`config.mk`:
```
export PLATFORM = asap7
export DESIGN_NAME = mem_line_arbiter
export DESIGN_NICKNAME = d
export VERILOG_FILES = /design/src/rtl/mem_line_arbiter_pkg.sv /design/src/rtl/mem_line_arbiter_pick.sv /design/src/rtl/mem_line_arbiter.sv
export SDC_FILE = /design/constraint.sdc
export NUM_CORES = 1
export LEC_CHECK = 0
export BUFFER_PORTS_ARGS = -buffer_cell BUFx2_ASAP7_75t_R
export CAP_MARGIN = 0
export CORE_AREA = 0.5 0.5 47.1 47.3
export CORNER = BC
export DETAILED_ROUTE_END_ITERATION = 10
export DIE_AREA = 0 0 47.6 47.8
export SYNTH_ARGS = -nofsm -noshare
export SYNTH_HDL_FRONTEND = slang
export SYNTH_SLANG_ARGS = --single-unit
export TNS_END_PERCENT = 1
```
`constraint.sdc`:
```
# times in ps, capacitances in fF
create_clock -name clk -period 290 [get_ports clk]
set_clock_uncertainty 5 [all_clocks]
set_input_delay 43.5 -clock clk [delete_from_list [all_inputs] [get_ports clk]]
set_output_delay 43.5 -clock clk [all_outputs]
set_load 2 [all_outputs]
```
`src/rtl/mem_line_arbiter_pkg.sv`:
```
// Shared types and constants for the icache/dcache memory line arbiter.
package mem_line_arbiter_pkg;

  localparam int ARB_LINE_W   = 256;
  localparam int ARB_OFFSET_W = 5;

  typedef enum logic [1:0] {
    IDLE   = 2'd0,
    I_BUSY = 2'd1,
    D_BUSY = 2'd2,
    GAP    = 2'd3
  } arb_state_t;

  typedef enum logic {
    ICACHE = 1'b0,
    DCACHE = 1'b1
  } arb_owner_t;

endpackage

```
`src/rtl/mem_line_arbiter_pick.sv`:
```
// Combinational winner select for the memory line arbiter.
// Build option: define ARB_ROUND_ROBIN_EN to alternate between requesters on
// simultaneous requests; otherwise the dcache always wins a tie.
module arb_pick
  import mem_line_arbiter_pkg::*;
(
  input  logic i_req_i,
  input  logic d_req_i,
  input  logic last_owner_i,
  output logic grant_valid_o,
  output logic grant_owner_o
);

  // Pick a single winner among the (already masked) requests
  always_comb begin
    grant_valid_o = i_req_i | d_req_i;
    grant_owner_o = ICACHE;
    if (i_req_i && d_req_i) begin
`ifdef ARB_ROUND_ROBIN_EN
      grant_owner_o = (last_owner_i == DCACHE) ? ICACHE : DCACHE;
`else
      grant_owner_o = DCACHE;
`endif
    end else if (d_req_i) begin
      grant_owner_o = DCACHE;
    end
  end

`ifndef ARB_ROUND_ROBIN_EN
  // last_owner only steers ties in the round-robin build
  logic unused_last_owner;
  assign unused_last_owner = last_owner_i;
`endif

endmodule

```
`src/rtl/mem_line_arbiter.sv`:
```
// Shares one line-granular memory port between icache (read) and dcache
// (read / writeback). One transaction in flight; grant is registered, response
// and read data are forwarded combinationally to the owner.
// Build option: ARB_ROUND_ROBIN_EN (see arb_pick).
//
//   state  | meaning
//   IDLE   | sample masked requests, latch the winner's transaction
//   I_BUSY | icache transaction on the memory port, waiting for mem_resp
//   D_BUSY | dcache transaction on the memory port, waiting for mem_resp
//   GAP    | one dead cycle so the served cache can drop its request
module mem_line_arbiter
  import mem_line_arbiter_pkg::*;
#(
  parameter int LINE_W   = ARB_LINE_W,
  parameter int OFFSET_W = ARB_OFFSET_W
) (
  input  logic              clk,
  input  logic              rst,
  input  logic [31:0]       i_addr,
  input  logic              i_read,
  output logic [LINE_W-1:0] i_rdata,
  output logic              i_resp,
  input  logic [31:0]       d_addr,
  input  logic              d_read,
  input  logic              d_write,
  input  logic [LINE_W-1:0] d_wdata,
  output logic [LINE_W-1:0] d_rdata,
  output logic              d_resp,
  output logic [31:0]       mem_addr,
  output logic              mem_read,
  output logic              mem_write,
  output logic [LINE_W-1:0] mem_wdata,
  input  logic [LINE_W-1:0] mem_rdata,
  input  logic              mem_resp
);

  arb_state_t        state_q, state_d;
  arb_owner_t        last_owner_q, last_owner_d;
  arb_owner_t        gap_owner_q, gap_owner_d;
  logic              gap_valid_q, gap_valid_d;
  logic [31:0]       addr_q, addr_d;
  logic              write_q, write_d;
  logic [LINE_W-1:0] wdata_q, wdata_d;

  logic       i_req_m, d_req_m;
  logic       grant_valid;
  logic       grant_owner;
  logic       busy;
  arb_owner_t busy_owner;

  // The cache just served drops its request one cycle late, so hide it
  // through GAP and the IDLE cycle that follows.
  assign i_req_m = i_read && !(gap_valid_q && gap_owner_q == ICACHE);
  assign d_req_m = (d_read || d_write) && !(gap_valid_q && gap_owner_q == DCACHE);

  assign busy       = (state_q == I_BUSY) || (state_q == D_BUSY);
  assign busy_owner = (state_q == D_BUSY) ? DCACHE : ICACHE;

  arb_pick u_pick (
    .i_req_i       (i_req_m),
    .d_req_i       (d_req_m),
    .last_owner_i  (last_owner_q),
    .grant_valid_o (grant_valid),
    .grant_owner_o (grant_owner)
  );

  // FSM state register
  always_ff @(posedge clk) begin
    if (!rst) state_q <= IDLE;
    else      state_q <= state_d;
  end

  // FSM next-state logic
  always_comb begin
    state_d = state_q;
    case (state_q)
      IDLE: begin
        if (grant_valid) state_d = (grant_owner == DCACHE) ? D_BUSY : I_BUSY;
      end
      I_BUSY, D_BUSY: begin
        if (mem_resp) state_d = GAP;
      end
      GAP:     state_d = IDLE;
      default: state_d = IDLE;
    endcase
  end

  // Next values for the latched transaction, ownership history and gap mask
  always_comb begin
    addr_d       = addr_q;
    write_d      = write_q;
    wdata_d      = wdata_q;
    last_owner_d = last_owner_q;
    gap_valid_d  = gap_valid_q;
    gap_owner_d  = gap_owner_q;
    case (state_q)
      IDLE: begin
        gap_valid_d = 1'b0;
        if (grant_valid) begin
          if (grant_owner == DCACHE) begin
            // read+write together is resolved as a writeback
            addr_d  = {d_addr[31:OFFSET_W], {OFFSET_W{1'b0}}};
            write_d = d_write;
            wdata_d = d_write ? d_wdata : '0;
          end else begin
            addr_d  = {i_addr[31:OFFSET_W], {OFFSET_W{1'b0}}};
            write_d = 1'b0;
            wdata_d = '0;
          end
        end
      end
      I_BUSY, D_BUSY: begin
        if (mem_resp) begin
          gap_valid_d  = 1'b1;
          gap_owner_d  = busy_owner;
          last_owner_d = busy_owner;
        end
      end
      default: ;
    endcase
  end

  // Transaction and history registers
  always_ff @(posedge clk) begin
    if (!rst) begin
      addr_q       <= '0;
      write_q      <= 1'b0;
      wdata_q      <= '0;
      last_owner_q <= ICACHE;
      gap_valid_q  <= 1'b0;
      gap_owner_q  <= ICACHE;
    end else begin
      addr_q       <= addr_d;
      write_q      <= write_d;
      wdata_q      <= wdata_d;
      last_owner_q <= last_owner_d;
      gap_valid_q  <= gap_valid_d;
      gap_owner_q  <= gap_owner_d;
    end
  end

  // FSM outputs: memory port from latches, response steered to the owner
  always_comb begin
    mem_read  = 1'b0;
    mem_write = 1'b0;
    mem_addr  = '0;
    mem_wdata = '0;
    i_resp    = 1'b0;
    d_resp    = 1'b0;
    i_rdata   = '0;
    d_rdata   = '0;
    if (busy) begin
      mem_read  = !write_q;
      mem_write = write_q;
      mem_addr  = addr_q;
      mem_wdata = wdata_q;
      if (mem_resp) begin
        if (state_q == D_BUSY) begin
          d_resp  = 1'b1;
          d_rdata = mem_rdata;
        end else begin
          i_resp  = 1'b1;
          i_rdata = mem_rdata;
        end
      end
    end
  end

  // Offset bits never reach the memory port
  logic unused_offset_bits;
  assign unused_offset_bits = ^{i_addr[OFFSET_W-1:0], d_addr[OFFSET_W-1:0]};

  // The dcache should never read and write at once
  dcache_rw_exclusive: assert property (@(posedge clk) disable iff (!rst)
    !(d_read && d_write));

endmodule

```
==> results of run 1 <==
registers in the layout, indices dropped and copies added (netlist names):
name	flops
gap_valid_q	1
addr_q	27
state_q	2
wdata_q	256
write_q	1
gap_owner_q	1
final timing paths:
check	from	end	slack [ps]	cells after the start
worst max-delay path	state_q[0]$_SDFFE_PN0P_	d_rdata[7]	-18	5
worst min-delay path	d_wdata[93]	wdata_q[93]$_SDFFE_PN0P_	10	4
worst max register to register	gap_owner_q$_SDFFE_PN0P_	addr_q[24]$_SDFFE_PN0P_	-8	5
worst min register to register	wdata_q[247]$_SDFFE_PN0P_	wdata_q[247]$_SDFFE_PN0P_	55	3
logic make-up (layout without fill, tap and decap cells):
| logic type | count (synthesis) | after routing | synth area share (%) |
|---|---|---|---|
| XOR/XNOR | 1 | 1 | 0.0591 |
| buffers and inverters | 542 | 2283 | 11.8 |
| flip-flops | 288 | 288 | 31.0 |
| AND/OR/NAND/NOR | 1348 | 1348 | 44.9 |
| AO/OA/AOI/OAI | 349 | 349 | 12.2 |
| other | 1 | 5 | 0.0161 |
synth_stat cells (2+ instances only):
cell	count
OR3x1	2
AND2x2	796
AO21x1	212
BUFx4f	3
DFFHQNx1	288
BUFx6f	3
NOR2x1	286
BUFx3	45
BUFx2	203
AO21x2	100
AND4x1	256
AND3x1	5
INVx1	288
OA21x2	4
OA211x2	30
report_power, final:
part           internal, uW  leakage (uW)  switching [uW]
clock                  1050        0.0111             643
combinational           950         0.250            1050
sequential             1680        0.0472            93.8
through the flow:
stage	std cells	hold slack (ps)	setup TNS [ps]	setup slack, ps	utilization (%)
6_report	4707	10.1	-5057	-18.0	19.9
5_1_grt	4707	4.72	-16073	-30.5	19.9
4_1_cts	4699	0.0371	-16127	-29.9	19.7
3_5_place_dp	4173	54.7	0	10.6	17.3
3_3_place_gp	4173	55.2	0	11.3	17.3
2_1_floorplan	2533	49.9	0	84.1	-
cell usage in the layout, fill, tap and decap left out, types with 80 or more instances in the layout:
cell      instances
AO21x2          100
BUFx3           143
INVx1           287
AO21x1          212
AND4x1          256
DFFHQNx1        285
NOR2x1          277
BUFx2          1712
AND2x2          777
BUFx6f           80
cell type report:
type | count | share of cell area, %
clock buffer | 26 | 2.30
clock inverter | 6 | 0.316
inverter | 288 | 2.92
multi-input combinational | 1698 | 36.2
sequential | 288 | 19.4
tap | 433 | 2.92
tie | 5 | 0.0505
timing repair buffer | 1963 | 35.8
repair_timing:
item | CTS | global route
setup buffers | 11 | 4
hold endpoints to repair | 284 | 0
resized for setup | 190 | 94
hold buffers | 474 | 0
cloned | 9 | 5
pin swaps | 3 | 21
endpoints found under the setup margin | 791 | 798
routing by layer:
metal  wire, um  global-route usage, %  up-vias
M1            -                      -    11415
M4         3020                   6.84      956
M6          117                  0.434       22
M3         9120                   19.9     3007
M2         5910                   17.2    16199
M7          103                  0.314        -
M5         2600                   7.70       50
worst max-delay path, cell delays in order (launching register included):
cell	delay, ps
DFFHQNx2	46
BUFx6f	17
AND3x4	23
BUFx4f	22
AND2x2	29
BUFx2	23
==> flow_summary.json, run 1 <==
{
  "status": "finished, violations left",
  "violations": "setup timing",
  "final-hold-violation-count": 0,
  "hold_path_class": "in2reg",
  "port_buffers": 1370,
  "cts_tree": "built",
  "clock_sinks": 288,
  "drt-total-wl_um": 20900,
  "setup_viol": 651,
  "path_class": "reg2out",
  "peakVddDrop_mv": 6.78,
  "syn_inst": 2529,
  "p_leak_uw": 0.308,
  "grtUsageTotal_pct": 10.5,
  "dieArea_um2": 2280,
  "yosys_warnings": 1,
  "n_antenna_cell": 0,
  "hpwl_um": 18200,
  "fin_crit_sh_pct": 106,
  "vias": 31649,
  "tightestPinTransition_ps": 220,
  "crit_arrival_ps": 260,
  "drv_slew": 0,
  "drive_gt1_share_pct": 68.9,
  "detail_route.wl_per_cell_um": 4.44,
  "start_util_pct": 12.5,
  "synth_area_um2": 271,
  "drc": 0,
  "row_count": 173,
  "regArea_um2": 84.0,
  "multi_input_area_um2": 157,
  "clk_latency_ps": 66,
  "cts_htree_levels": 1,
  "crit_path_start_kind": "flop",
  "cts_root_buffer": "BUFx16f",
  "synth.distinct_cells": 23,
  "grt-ovfl-total": 0,
  "async_reset_ff_share_pct": 0,
  "placed_area_um2": 376,
  "fp.dieH_um": 47.8,
  "required_ps": 242,
  "design_area_um2": 433,
  "seq_area_frac_synth_pct": 31.0,
  "clock_path_buffers": 3,
  "synth_area_leader_cell": "DFFHQNx1",
  "synth_top_cell_area_share_pct": 31.0,
  "max_cap_viol_count": 0,
  "firstDrtPassIters": 5,
  "area_growth_pct": 59.7,
  "fin_nets": 4844,
  "cp_max_fo": 27,
  "power_density_nw_per_um2": 12600,
  "grt_pass1_vias": 28633,
  "globalplace.congestion": 0.994,
  "worst_slack_ps": -18.0,
  "relSlewSlack_pct": 31.3,
  "final_antenna_net_count": 0,
  "fill_cells": 9285,
  "synth-main-ff-cell": "DFFHQNx1",
  "io-pin-count": 1386,
  "yosys-top-cells-area": "DFFHQNx1, AND2x2, AND4x1",
  "min_period_ps": 308,
  "drtIter0Drc": 421,
  "avgSynthCellArea_um2": 0.107,
  "dieWidth_um": 47.6,
  "coreArea_um2": 2170,
  "rsz0062_at_grt": "true",
  "clock.fmax_ghz": 3.25,
  "ys_ff_latch": 288,
  "grt_max_degree": 81,
  "grt_pass1_wl_um": 26000,
  "routed_via_density": 6.72,
  "total_power_uw": 5470,
  "numCtsBuffers": 18,
  "critPathCaptureType": "primary output",
  "clkTransAtPathRegs_ps": 18
}
Power figures use the tool's default switching activity.
==> inputs of run 2 (changes only) <==
--- a/config.mk
+++ b/config.mk
@@ -11,6 +11,7 @@
 export CORNER = BC
 export DETAILED_ROUTE_END_ITERATION = 10
 export DIE_AREA = 0 0 47.6 47.8
+export SETUP_SLACK_MARGIN = 20.0
 export SYNTH_ARGS = -nofsm -noshare
 export SYNTH_HDL_FRONTEND = slang
 export SYNTH_SLANG_ARGS = --single-unit
==> flow_summary.json, run 2 (synthesis gave the netlist of run 1 again) <==
{
  "max_cap_viol_count": 0,
  "clock_path_buffers": 3,
  "min_period_ps": 308,
  "mostFrequentLayoutCell": "BUFx2",
  "path_class": "reg2out",
  "start_util_pct": 12.5,
  "p_leak_uw": 0.309,
  "cts_htree_levels": 1,
  "layout_common_cells": "BUFx2, AND2x2, INVx1, DFFHQNx1, NOR2x1",
  "placed_area_um2": 376,
  "slowest_delay_ps": 46,
  "fin_nets": 4846,
  "drv_slew": 0,
  "setup_viol": 665,
  "crit_path_start_kind": "flop",
  "routed_via_density": 6.74,
  "drt-total-wl_um": 20900,
  "layout.cells.non_filler": 4709,
  "detail_route.wl_per_cell_um": 4.44,
  "crit_buf_inv": 3,
  "r2r-end": "addr_q[22]$_SDFFE_PN0P_",
  "grt_pass1_wl_um": 26000,
  "hold_start": "d_wdata[157]",
  "status": "finished, violations left",
  "regArea_um2": 84.0,
  "fin_crit_sh_pct": 106,
  "clock_sinks": 288,
  "required_ps": 242,
  "tightestPinTransition_ps": 231,
  "cp_slowest_cell": "DFFHQNx2",
  "rr_worst_depth": 5,
  "clk_latency_ps": 66,
  "critPathCaptureType": "primary output",
  "drive_gt1_share_pct": 69.0,
  "largest_register_ffs": 256,
  "firstDrtPassIters": 4,
  "whs_endpoint": "wdata_q[157]$_SDFFE_PN0P_",
  "drtIter0Drc": 404,
  "numCtsBuffers": 18,
  "r2r_start": "gap_owner_q$_SDFFE_PN0P_",
  "hold_path_class": "in2reg",
  "relSlewSlack_pct": 27.7,
  "power_density_nw_per_um2": 12600,
  "vias": 31746,
  "peakVddDrop_mv": 6.78,
  "dieArea_um2": 2280,
  "port_buffers": 1370,
  "fp.dieH_um": 47.8,
  "grt_max_degree": 81,
  "multi_input_area_um2": 157,
  "min_path_cells": 4,
  "crit_family": "buffers and inverters",
  "dp_cells": 4173,
  "coreArea_um2": 2170,
  "cp_max_fo": 27,
  "crit_arrival_ps": 260,
  "fill_cells": 9292,
  "worst_slack_ps": -18.1,
  "top_regs": "wdata_q x256, addr_q x27, state_q x2",
  "grt-ovfl-total": 0,
  "row_count": 173,
  "grtUsageTotal_pct": 10.5,
  "clock.fmax_ghz": 3.25,
  "hpwl_um": 18200,
  "cts_root_buffer": "BUFx16f",
  "rsz0062_at_grt": "true",
  "dieWidth_um": 47.6,
  "design_area_um2": 434,
  "violations": "setup timing",
  "drc": 0,
  "clkTransAtPathRegs_ps": 19,
  "final-hold-violation-count": 0,
  "globalplace.congestion": 0.994,
  "cts_tree": "built",
  "io-pin-count": 1386,
  "grt_pass1_vias": 28633,
  "final_antenna_net_count": 0,
  "n_antenna_cell": 0,
  "rrSetupSlack_ps": -15,
  "regMostFlops": "wdata_q",
  "crit_chain": "BUFx6f, AND3x4, BUFx4f, AND2x2, BUFx2",
  "area_growth_pct": 60.0
}
run 2: final cells by class:
cell class	count	share of cell area (%)
clock buffer	26	2.30
clock inverter	6	0.316
inverter	288	2.91
multi-input combinational	1698	36.2
sequential	288	19.4
tap	433	2.91
tie	5	0.0504
timing repair buffer	1965	35.9
run 2: how the worst max path moves through the flow:
stage                         endpoint  slack [ps]  depth (start not counted)                    start
6_report                    d_rdata[7]         -18                          5  state_q[0]$_SDFFE_PN0P_
3_3_place_gp   addr_q[22]$_SDFFE_PN0P_          11                          6                   d_read
2_1_floorplan             i_rdata[236]          84                          7  state_q[0]$_SDFFE_PN0P_
4_1_cts                 mem_wdata[114]         -30                          6  state_q[1]$_SDFFE_PN0P_
3_5_place_dp   addr_q[22]$_SDFFE_PN0P_          11                          6                   d_read
5_1_grt                    d_rdata[84]         -30                          6  state_q[0]$_SDFFE_PN0P_
run 2: worst reg2reg max path, stage by stage (launching register included):
cell and delay, ps:
DFFHQNx2 54, OR3x1 25, OA31x2 34, NAND2x2 33, BUFx24 27, OA211x2 117
run 2: layer usage:
| layer | global-route usage (%) | wire length, um | up-vias |
|---|---|---|---|
| M7 | 0.314 | 103 | - |
| M6 | 0.434 | 117 | 20 |
| M5 | 7.70 | 2600 | 52 |
| M4 | 6.84 | 3020 | 960 |
| M3 | 19.9 | 9120 | 3042 |
| M2 | 17.2 | 5930 | 16253 |
| M1 | - | - | 11419 |
run 2: timing repair:
item	CTS	global route
endpoints found under the setup margin	809	850
pin swaps	3	18
gates cloned	9	6
endpoints found under the hold margin	284	0
setup buffers	11	4
resized for setup	191	102
hold buffers	474	0
run 2: metrics by stage:
step / hold WS [ps] / TNS [ps] / utilization [%] / worst slack, ps / total power, uW
after CTS: 0.0371 / -16127 / 19.8 / -29.9 / 5460
after global placement: 55.2 / 0 / 17.3 / 11.3 / 3570
after global routing: 4.72 / -16120 / 20.0 / -30.5 / 5620
after floorplan: 49.9 / 0 / - / 84.1 / 2930
final: 7.75 / -5457 / 20.0 / -18.1 / 5490
after detailed placement: 54.7 / 0 / 17.3 / 10.6 / 3570
run 2: where the power goes:
part	internal, uW	switching, uW	leakage (uW)
logic	960	1060	0.251
registers	1680	94.2	0.0472
clock network	1050	642	0.0111
